==> src/rtl/uart_recv.sv <==
// 8N1 UART receiver: 2-FF line synchroniser, mid-bit sampling,
// one-cycle valid / frame_err pulses with data held between frames.
module uart_recv #(
  parameter int CLK_FREQ  = 100000000,
  parameter int BAUD_RATE = 9600
) (
  input  logic       clk,
  input  logic       rst,
  input  logic       din,
  output logic       valid,
  output logic [7:0] data,
  output logic       frame_err,
  output logic       busy
);

  localparam int BAUD_DIV = CLK_FREQ / BAUD_RATE;
  localparam int HALF_DIV = BAUD_DIV / 2;

  localparam logic [13:0] BAUD_END = 14'(BAUD_DIV - 1);
  localparam logic [13:0] HALF_END = 14'(HALF_DIV - 1);

  typedef enum logic [2:0] {
    IDLE,
    START,
    DATA,
    STOP,
    WAIT_HIGH
  } state_t;

  state_t      state;
  logic [1:0]  sync_q;
  logic        rx_s;
  logic [13:0] cnt;
  logic [2:0]  idx;
  logic [7:0]  sh;

  always_ff @(posedge clk) begin
    if (rst) begin
      sync_q <= 2'b11;
    end else begin
      sync_q <= {sync_q[0], din};
    end
  end

  assign rx_s = sync_q[1];
  assign busy = (state != IDLE);

  always_ff @(posedge clk) begin
    if (rst) begin
      state     <= IDLE;
      cnt       <= '0;
      idx       <= '0;
      sh        <= '0;
      data      <= '0;
      valid     <= 1'b0;
      frame_err <= 1'b0;
    end else begin
      valid     <= 1'b0;
      frame_err <= 1'b0;
      unique case (state)
        IDLE: begin
          cnt <= '0;
          if (!rx_s) state <= START;
        end
        START: begin
          if (cnt == HALF_END) begin
            cnt   <= '0;
            idx   <= '0;
            state <= rx_s ? IDLE : DATA;
          end else begin
            cnt <= cnt + 14'd1;
          end
        end
        DATA: begin
          if (cnt == BAUD_END) begin
            cnt     <= '0;
            sh[idx] <= rx_s;
            idx     <= idx + 3'd1;
            if (idx == 3'd7) state <= STOP;
          end else begin
            cnt <= cnt + 14'd1;
          end
        end
        STOP: begin
          if (cnt == BAUD_END) begin
            cnt <= '0;
            // Leave mid stop bit so a back-to-back start edge is caught
            if (rx_s) begin
              data  <= sh;
              valid <= 1'b1;
              state <= IDLE;
            end else begin
              frame_err <= 1'b1;
              state     <= WAIT_HIGH;
            end
          end else begin
            cnt <= cnt + 14'd1;
          end
        end
        WAIT_HIGH: begin
          cnt <= '0;
          if (rx_s) state <= IDLE;
        end
        default: begin
          cnt   <= '0;
          state <= IDLE;
        end
      endcase
    end
  end

endmodule

==> config.mk <==
export PLATFORM = ihp-sg13g2
export DESIGN_NAME = uart_recv
export DESIGN_NICKNAME = d
export VERILOG_FILES = /design/src/rtl/uart_recv.sv
export SDC_FILE = /design/constraint.sdc
export NUM_CORES = 1
export LEC_CHECK = 0
export BUFFER_PORTS_ARGS = -buffer_cell sg13g2_buf_2
export CORE_AREA = 24 24 109 112
export DETAILED_ROUTE_END_ITERATION = 8
export DIE_AREA = 0 0 133 136
export MAX_ROUTING_LAYER = Metal4
export PLACE_DENSITY = 0.76
export SLEW_MARGIN = 20
export SYNTH_ARGS = -nofsm -noshare
export SYNTH_HDL_FRONTEND = slang
export SYNTH_SLANG_ARGS = --single-unit
==> constraint.sdc <==
create_clock -name clk -period 1.3 [get_ports clk]
set_clock_uncertainty 0.15 [all_clocks]
set_input_delay 0.26 -clock clk [delete_from_list [all_inputs] [get_ports clk]]
set_output_delay 0.26 -clock clk [all_outputs]
set_load 0.01 [all_outputs]
==> impl_metrics.ini, run 1 <==
[clock_network]
cts.sink_count = 40
numCtsBuffers = 9
cts_tree = built
htreeDepth = 3
ctsHoldBuffers = 0
clk_pin_slew_ns = 0.04
cts_max_path_buffers = 2
worstSkewPairLatency_ns = 0.23
clock_tree.root_cell = buf_4

[drt]
first_iter_violations = 120
wirelength_mm = 5.92
drt_pass1_iterations = 4
ant_nets = 0
vias_per_cell = 5.08
wl_per_cell_microns = 18.8
drc = 0
via_count = 1600

[power]
p_per_area_nw_per_um2 = 539
power.total_mw = 2.56
peakVddDrop_v = 0.00304
cellLeakagePower_nw = 171

[critical_path]
path_delay_family = simple AND/OR/NAND/NOR gates
worstPathArrival_ns = 1.41
cp_slowest_stage_delay_ns = 0.23
worst_path_most_repeated_cell = nor4_2
critPathLaunchType = register
critPathBufInv = 1
crit_slowest_cell = nor4_2
cp_max_fo = 5
path_cells = nand4_1 > nor4_2 > buf_1 > nand3_1 > nor4_2 > mux2_1
cp.required_ns = 1.26
path_class = reg2reg
worst_setup_path_end_kind = register

[floorplanning]
core_area_sq_um = 7070
die_w_microns = 133
row_count = 22
start_util_pct = 52.3
die-area_sq_um = 18100
n_tap_cell = 0
die_h_microns = 136
ioPinCount = 14

[timing]
drv_slew = 0
setup_ws_ns = -0.151
rsz0062_at_grt = true
fmax_mhz = 689
tightest_slew_ns = 0.279
finalHoldViolCount = 0
post-route-min-period_ns = 1.45
holdWs_ns = 0.0401
fin_crit_sh_pct = 112
setup_viol = 27
relSlewSlack_pct = 88.9
fanout_violations = 0
fin_setup_tns_ns = -2.48

[cells_and_area]
area_growth_pct = 28.7
num_antenna_cells = 0
nNetsFinal = 313
stdcell_area_sq_um = 4760
utilization_pct = 67.3
drive_above_1_share_pct = 19.4
fin_cells = 315

[global_route]
grt_max_degree = 9
grt_pass1_wl_mm = 9.86
grt_pass1_vias = 1686
antenna_found_initial = 0
grtUsageTotal_pct = 6.87
grt.overflow.total = 0

[synth]
synth_top_cell_by_area = dfrbpq_1
ys_types = 30
synth_top_area_share_pct = 53.0
avgSynthCellArea_sq_um = 18.3
yosys_warnings = 1
synth_area_leaders = dfrbpq_1 53%, mux2_1 9.3%, nor2b_1 5.4%, nor2_1 5.1%, xnor2_1 4.7%
synthCells = 202
synth_seq_area_share_pct = 53.0
syn_area_sq_um = 3690
ys_ff_latch = 40

[place]
place_hpwl_mm = 4.44
port_buffers = 13
pre_cts_slack_ns = -0.128
placed_area_sq_um = 4340
place_congestion = 0.586
place_inst = 288

[flow_run]
cap_viol_max_count = 0

[min_path]
hold_class = in2reg

[status]
outcome = finished, violations left
violations = setup timing
-- cell type report --
cell class / instances / area (sq um)
fill: 335 / 2310
multi-input combinational: 145 / 1700
clock buffer: 16 / 181
timing repair buffer: 65 / 573
tie: 40 / 290
sequential: 40 / 1960
inverter: 9 / 49.0
-- power by group --
part | switching (mW) | total, mW | internal [mW]
sequential | 0.0272 | 1.72 | 1.70
clock | 0.283 | 0.597 | 0.314
combinational | 0.127 | 0.242 | 0.116
-- registers in the layout, indices dropped and copies added, names as in the netlist --
register,cells
cnt,14
sync_q,2
data,8
sh,8
valid,1
idx,3
state,3
frame_err,1
-- synth_stat cells, drive strengths merged --
library cell	n
nand2b	4
nor4	4
inv	9
or3	1
and4	2
nor3	6
and2	6
nor2b	22
nand2	6
xnor2	12
nor2	26
tiehi	1
nand4	13
a21oi	1
or2	3
nand3	5
and3	3
dfrbpq	40
o21ai	4
or4	1
xor2	4
a221oi	1
mux2	19
a21o	2
buf	7
-- final timing paths --
| kind | start | to | slack [ns] | depth (start not counted) |
|---|---|---|---|---|
| setup / recovery | cnt[3] | sh[0] | -0.15 | 6 |
| hold / removal | din | sync_q[0] | 0.04 | 2 |
| setup reg to reg | cnt[3] | sh[0] | -0.15 | 6 |
| hold reg to reg | sync_q[0] | sync_q[1] | 0.14 | 1 |
-- kinds of logic after synthesis --
| group | Yosys count | share of synthesized area [%] |
|---|---|---|
| XOR/XNOR | 16 | 6.29 |
| AND/OR/NAND/NOR | 102 | 25.4 |
| multiplexers | 19 | 9.33 |
| flip-flops | 40 | 53.0 |
| AO/OA/AOI/OAI | 8 | 2.31 |
| buffers and inverters | 16 | 3.39 |
| other | 1 | 0.196 |
-- metal layers --
| metal | share of wire, % | vias up | wire length, microns | GRT usage, % |
|---|---|---|---|---|
| Metal1 | - | 903 | - | - |
| Metal2 | 59 | 674 | 3460 | 13.6 |
| Metal3 | 40 | 23 | 2350 | 6.96 |
| Metal4 | 1.8 | 0 | 107 | 0.0263 |
| Metal5 | 0 | - | 0 | - |
-- timing repair --
| action | in CTS | in global routing |
|---|---|---|
| hold endpoints to repair | 0 | 0 |
| setup buffers | 8 | 7 |
| setup endpoints to repair | 32 | 34 |
| cloned | 0 | 0 |
| resized for setup | 20 | 11 |
| pin swaps | 16 | 22 |
-- layout by cell type (no fill, tap or decap), types with 3 or more instances in the layout --
cell type and instances:
nand2_1 6, nand3_1 5, nor2b_2 5, buf_2 21
nand4_1 13, and2_1 6, dfrbpq_1 39, xnor2_1 12
buf_8 3, buf_4 11, nor3_2 4, nor2_2 10
mux2_1 19, nand2b_1 4, tiehi 40, nor2b_1 17
xor2_1 4, inv_1 9, buf_1 46, o21ai_1 4
nor2_1 16, or2_1 3
Note: power is estimated with default switching activity, not from simulation.
==> inputs of run 2 (changes only) <==
--- a/config.mk
+++ b/config.mk
@@ -6,8 +6,9 @@
 export NUM_CORES = 1
 export LEC_CHECK = 0
+export ABC_AREA = 1
 export BUFFER_PORTS_ARGS = -buffer_cell sg13g2_buf_2
-export CORE_AREA = 24 24 109 112
+export CORE_AREA = 24 24 107 110
 export DETAILED_ROUTE_END_ITERATION = 8
-export DIE_AREA = 0 0 133 136
+export DIE_AREA = 0 0 131 134
 export MAX_ROUTING_LAYER = Metal4
 export PLACE_DENSITY = 0.76
==> constraint.sdc (replaced) <==
create_clock -name clk -period 1.3 [get_ports clk]
set_clock_uncertainty 0.15 [all_clocks]
set_input_delay 0.065 -clock clk [delete_from_list [all_inputs] [get_ports clk]]
set_output_delay 0.065 -clock clk [all_outputs]
set_load 0.01 [all_outputs]
==> run 2 against run 1 <==
The run still ends with setup timing unresolved; sequential power hardly changed; hold slack improved by 0.086 ns; combinational power grew 38%; die area decreased by 3.0%; global-route usage grew 0.47 points; critical path type unchanged; critical endpoint is now state[2]; largest cell class unchanged; highest routed layer unchanged.
==> impl_metrics.ini, run 2 <==
[global_route]
grtUsageTotal_pct = 7.34
grt_max_degree = 9
grt_pass1_wl_mm = 10.6
antenna_found_initial = 0
grt.overflow.total = 0
grt_pass1_vias = 1908

[synth]
synth.most_common_cell = dfrbpq_1
ys_ff_latch = 40
muxShareOfSynthArea_pct = 0
ys_types = 26
synthCells = 225
synth_top_cell_by_area = dfrbpq_1
synth_seq_area_share_pct = 55.7
synth_common_cells = 40 x dfrbpq_1, 35 x inv_1, 32 x nor2_1, 22 x a21oi_1, 22 x nor3_1
synth_ff_type = dfrbpq_1
avgSynthCellArea_sq_um = 15.6
synth_xor_area_share_pct = 1.65
yosys_warnings = 1
syn_area_sq_um = 3520
synth_top_area_share_pct = 55.7
synth_comb_area_leader = simple AND/OR/NAND/NOR gates
synthSimpleGateAreaFrac_pct = 26.2
synth_compound_area_share_pct = 9.75
synth_area_leaders = dfrbpq_1 56%, nor2_1 6.6%, a21oi_1 5.7%, nor3_1 5.7%, inv_1 5.4%

[timing]
tightest_slew_ns = 0.213
fmax_mhz = 728
setup_viol = 24
relSlewSlack_pct = 91.5
rsz0062_at_grt = true
fanout_violations = 0
drv_slew = 0
setup_ws_ns = -0.0735
post-route-min-period_ns = 1.37
fin_crit_sh_pct = 106
finalHoldViolCount = 0

[cells_and_area]
layout_commonest_cell = buf_1
nNetsFinal = 347
top_register = cnt
utilization_pct = 70.1
drive_above_1_share_pct = 24.6
fin_cells = 349
layout.cells.most_common_list = 52 x buf_1, 40 x tiehi, 34 x dfrbpq_1
largest_register_ffs = 14
area_growth_pct = 36.8
num_antenna_cells = 0
fill_cells = 336
reg.largest.list = cnt x14, data x8, sh x8

[power]
power.total_mw = 2.67
comb_power_share_pct = 12.5
p_per_area_nw_per_um2 = 556
power.internal_mw = 2.17
p_sw_share_pct = 18.6
peakVddDrop_v = 0.00410
sequentialPowerShare_pct = 65.0
switchingPower_uw = 498
cellLeakagePower_nw = 154
clkPwrFrac_pct = 22.5

[floorplanning]
die_w_microns = 131
die_h_microns = 134
row_count = 22
ioPinCount = 14
die-area_sq_um = 17600
core_area_sq_um = 6870
start_util_pct = 51.2
n_tap_cell = 0

[critical_path]
cp.required_ns = 1.25
critPathLaunchType = register
r2r_start = cnt[7]
r2r_slack_ns = -0.07
path_class = reg2reg
worst_setup_path_end_kind = register
cp_max_fo = 6
cp_slowest_stage_delay_ns = 0.24
worstPathArrival_ns = 1.33
path_cells = buf_8 > nor2_2 > nand3_1 > or4_1 > nand2_2 > nand3_1 > buf_2 > nand2_2 > o21ai_1 > nor2_1
crit_slowest_cell = or4_1
crit_start = cnt[7]

[place]
place_congestion = 0.562
place_inst = 317
place_hpwl_mm = 4.44
port_buffers = 13

[drt]
first_iter_violations = 98
wirelength_mm = 6.54
via_count = 1832
drc = 0
ant_nets = 0
vias_per_cell = 5.25
drt_pass1_iterations = 4
wl_per_cell_microns = 18.7

[status]
violations = setup timing
outcome = finished, violations left

[clock_network]
cts.sink_count = 40
cts_max_path_buffers = 2
clk_pin_slew_ns = 0.05
worstSkewPairLatency_ns = 0.22
htreeDepth = 3
cts_tree = built
clock_tree.root_cell = buf_4
numCtsBuffers = 9

[min_path]
hold_class = reg2reg
holdCritStartpoint = sync_q[0]

[flow_run]
cap_viol_max_count = 0
run 2: cell types whose count changed after synthesis, sizes merged, moves of 11 or more:
cell	before	now
inv	9	36
a21oi	1	22
nor2b	22	5
mux2	19	0
nor3	6	25
nand4	13	2
run 2: logic make-up (layout without fill, tap and decap cells):
kind of cell | count (synthesis) | after routing
compound gates | 37 | 37
xor+xnor | 4 | 4
buf+inv | 40 | 125
flops | 40 | 40
other cells | 1 | 40
simple gates | 103 | 103
run 2: power groups by stage:
stage	clock network [mW]	registers, mW	logic [mW]
after CTS	0.617	1.74	0.305
after floorplan	0	1.76	0.193
after global routing	0.665	1.74	0.387
final	0.600	1.74	0.335
after detailed placement	0	1.76	0.292
after global placement	0	1.76	0.290
run 2: through the flow:
stage / TNS [ns] / instance area, sq um / worst slack [ns] / hold WS [ns]
final: -0.696 / 4810 / -0.0735 / 0.126
after global routing: -3.25 / 4810 / -0.202 / 0.155
after CTS: -0.126 / 4640 / -0.0553 / 0.126
after detailed placement: -1.80 / 4230 / -0.137 / 0.0655
after global placement: -1.43 / 4230 / -0.110 / 0.0640
after floorplan: -0.0491 / 3800 / -0.0320 / 0.0118
run 2: worst max-delay path: cells and delay by family, from the launching register on:
kind,cells,cell delay [ns]
buf+inv,2,0.19
simple gates,7,0.65
compound gates,1,0.06
flops,1,0.20
run 2: worst paths after layout:
check               to  depth (start not counted)
min reg2reg  sync_q[1]                          1
max           state[2]                         10
max reg2reg   state[2]                         10
min          sync_q[1]                          1
run 2: routing by layer:
layer | wire length, microns | track usage, % | up-vias
Metal5 | 0 | - | -
Metal4 | 362 | 0.294 | 0
Metal3 | 2320 | 6.72 | 58
Metal2 | 3850 | 15.2 | 799
Metal1 | - | - | 975
run 2: final cells by class:
type	instances	area, sq um	share of cell area, %
Clock buffer	16	181	3.77
Inverter	36	212	4.41
Multi-Input combinational cell	144	1490	30.9
Sequential cell	40	1970	41.0
Tie cell	40	290	6.04
Timing Repair Buffer	73	668	13.9
run 2: timing repair:
item | CTS | global route
pin swaps | 7 | 20
endpoints found under the hold margin | 5 | 0
setup buffers | 14 | 7
gates cloned | 0 | 0
gates resized for setup | 23 | 32
hold buffers | 2 | 0
setup endpoints to repair | 25 | 32
==> inputs of run 3 (changes only) <==
PLACE_DENSITY = 0.86   (was 0.76)
==> run 3 against run 2 <==
The run still ends with setup timing unresolved; first-iteration DRC count is 110% higher; die area stayed put; hold slack better by 0.0022 ns; design area is 2.6% higher; global-route usage is 0.056 points lower; clock-buffer cell count stayed put; maximum frequency is 2.0% lower; sequential share of layout area is 0.99 points lower; largest cell class unchanged.
==> impl_metrics.ini, run 3 (synthesized netlist as in run 2, its figures left out) <==
[status]
outcome = finished, violations left
violations = setup timing

[floorplanning]
n_tap_cell = 0
core_area_sq_um = 6870
ioPinCount = 14
row_count = 22
die_w_microns = 131
start_util_pct = 51.2
die_h_microns = 134
die-area_sq_um = 17600

[timing]
relSlewSlack_pct = 89.7
fanout_violations = 0
setup_viol = 16
setup_ws_ns = -0.101
fin_crit_sh_pct = 108
fmax_mhz = 714
drv_slew = 0
post-route-min-period_ns = 1.40
fin_setup_tns_ns = -0.570
rsz0062_at_grt = true
finalHoldViolCount = 0
tightest_slew_ns = 0.259

[clock_network]
numCtsBuffers = 9
clk_pin_slew_ns = 0.05
clock_tree.root_cell = buf_4
cts_tree = built
htreeDepth = 3
worstSkewPairLatency_ns = 0.22
cts_max_path_buffers = 2
cts.sink_count = 40

[cells_and_area]
area_growth_pct = 40.3
fill_cells = 299
fin_cells = 356
nNetsFinal = 354
reg.largest.list = cnt x14, data x8, sh x8
num_antenna_cells = 0
largest_register_ffs = 14
stdcell_area_sq_um = 4930
layout_commonest_cell = buf_1
drive_above_1_share_pct = 27.5
layout.cells.most_common_list = 54 x buf_1, 40 x tiehi, 33 x dfrbpq_1
top_register = cnt

[min_path]
min_to = sync_q[1]
hold_class = reg2reg
holdCritStartpoint = sync_q[0]
holdPathStages = 1

[critical_path]
cp_max_fo = 3
crit_slowest_cell = nor4_2
path_cells = buf_2 > nand4_1 > buf_1 > nor4_2 > a21oi_2 > buf_2 > nor2_1 > nor2_1 > nor3_2
path_class = reg2reg
worst_setup_path_end_kind = register
r2r_start = cnt[10]
cp.required_ns = 1.24
reg2reg_depth = 9
worstPathArrival_ns = 1.34
worst_r2r_endpoint = idx[1]
critPathLaunchType = register
r2r_slack_ns = -0.10
critPathBufInv = 3
path_delay_family = simple AND/OR/NAND/NOR gates
cp_slowest_stage_delay_ns = 0.20

[drt]
drt_pass1_iterations = 4
wirelength_mm = 6.93
wl_metal4_microns = 446
metal2_length_mm = 4.04
via_count = 1892
vias_per_cell = 5.31
drc = 0
first_iter_violations = 209
wl_per_cell_microns = 19.5
wl_metal3_mm = 2.44
ant_nets = 0

[power]
peakVddDrop_v = 0.00599
p_per_area_nw_per_um2 = 546
power.total_mw = 2.69
cellLeakagePower_nw = 152

[global_route]
grt.overflow.total = 0
grtUsageTotal_pct = 7.29
grt_pass1_vias = 1809
grt_max_degree = 9
antenna_found_initial = 0
grt_pass1_wl_mm = 10.5

[place]
place_inst = 323
place_hpwl_mm = 4.60
placed_area_sq_um = 4270
port_buffers = 13
pre_cts_slack_ns = -0.0606
place_congestion = 0.568

[flow_run]
cap_viol_max_count = 0
==> run 3: changes by cell type in the layout (fill, tap and decap cells not counted), sizes merged <==
cell  delta
buf      +7
==> run 3: repair_timing <==
| action | CTS | global route |
|---|---|---|
| endpoints found under the hold margin | 5 | 0 |
| pin swaps | 8 | 21 |
| setup buffers | 6 | 12 |
| resized for setup | 25 | 41 |
| endpoints found under the setup margin | 25 | 31 |
| hold buffers | 2 | 0 |
==> run 3: routing by layer <==
metal | vias up | part of all wire, % | track usage, %
Metal4 | 0 | 6.4 | 0.534
Metal2 | 822 | 58 | 14.7
Metal1 | 986 | - | -
Metal5 | - | 0 | -
Metal3 | 84 | 35 | 6.80
==> run 3: stage by stage <==
step                      utilization [%]  hold slack, ns
final                                71.9           0.128
after global routing                 71.9           0.138
after CTS                            67.4           0.129
after detailed placement             62.2          0.0715
after global placement               62.2          0.0592
after floorplan                         -          0.0118
==> run 3: final cells by class <==
| cell class | count | area, sq um | share of cell area [%] |
|---|---|---|---|
| inverter | 36 | 214 | 4.34 |
| multi-input combinational | 144 | 1530 | 31.1 |
| sequential | 40 | 1970 | 40.0 |
| timing repair buffer | 80 | 742 | 15.0 |
| clock buffer | 16 | 181 | 3.68 |
| tie | 40 | 290 | 5.88 |
==> run 3: worst register-to-register path, stage delays in order, from the launching register on <==
cell	delay (ns)
dfrbpq_1	0.19
buf_2	0.09
nand4_1	0.13
buf_1	0.11
nor4_2	0.20
a21oi_2	0.12
buf_2	0.10
nor2_1	0.05
nor2_1	0.06
nor3_2	0.08
==> run 3: worst max path at each step <==
stage                        from  endpoint  cells after the start
final                     cnt[10]    idx[1]                      9
after global routing       cnt[4]   data[4]                     11
after CTS                 cnt[10]    idx[1]                     11
after detailed placement   cnt[1]  state[2]                      9
after global placement    cnt[10]     sh[5]                      9
after floorplan            cnt[1]   cnt[13]                      8
==> run 3: where the power goes <==
| group | internal (mW) | switching (mW) | total [mW] |
|---|---|---|---|
| combinational | 0.141 | 0.214 | 0.354 |
| clock | 0.314 | 0.286 | 0.600 |
| sequential | 1.72 | 0.0183 | 1.74 |
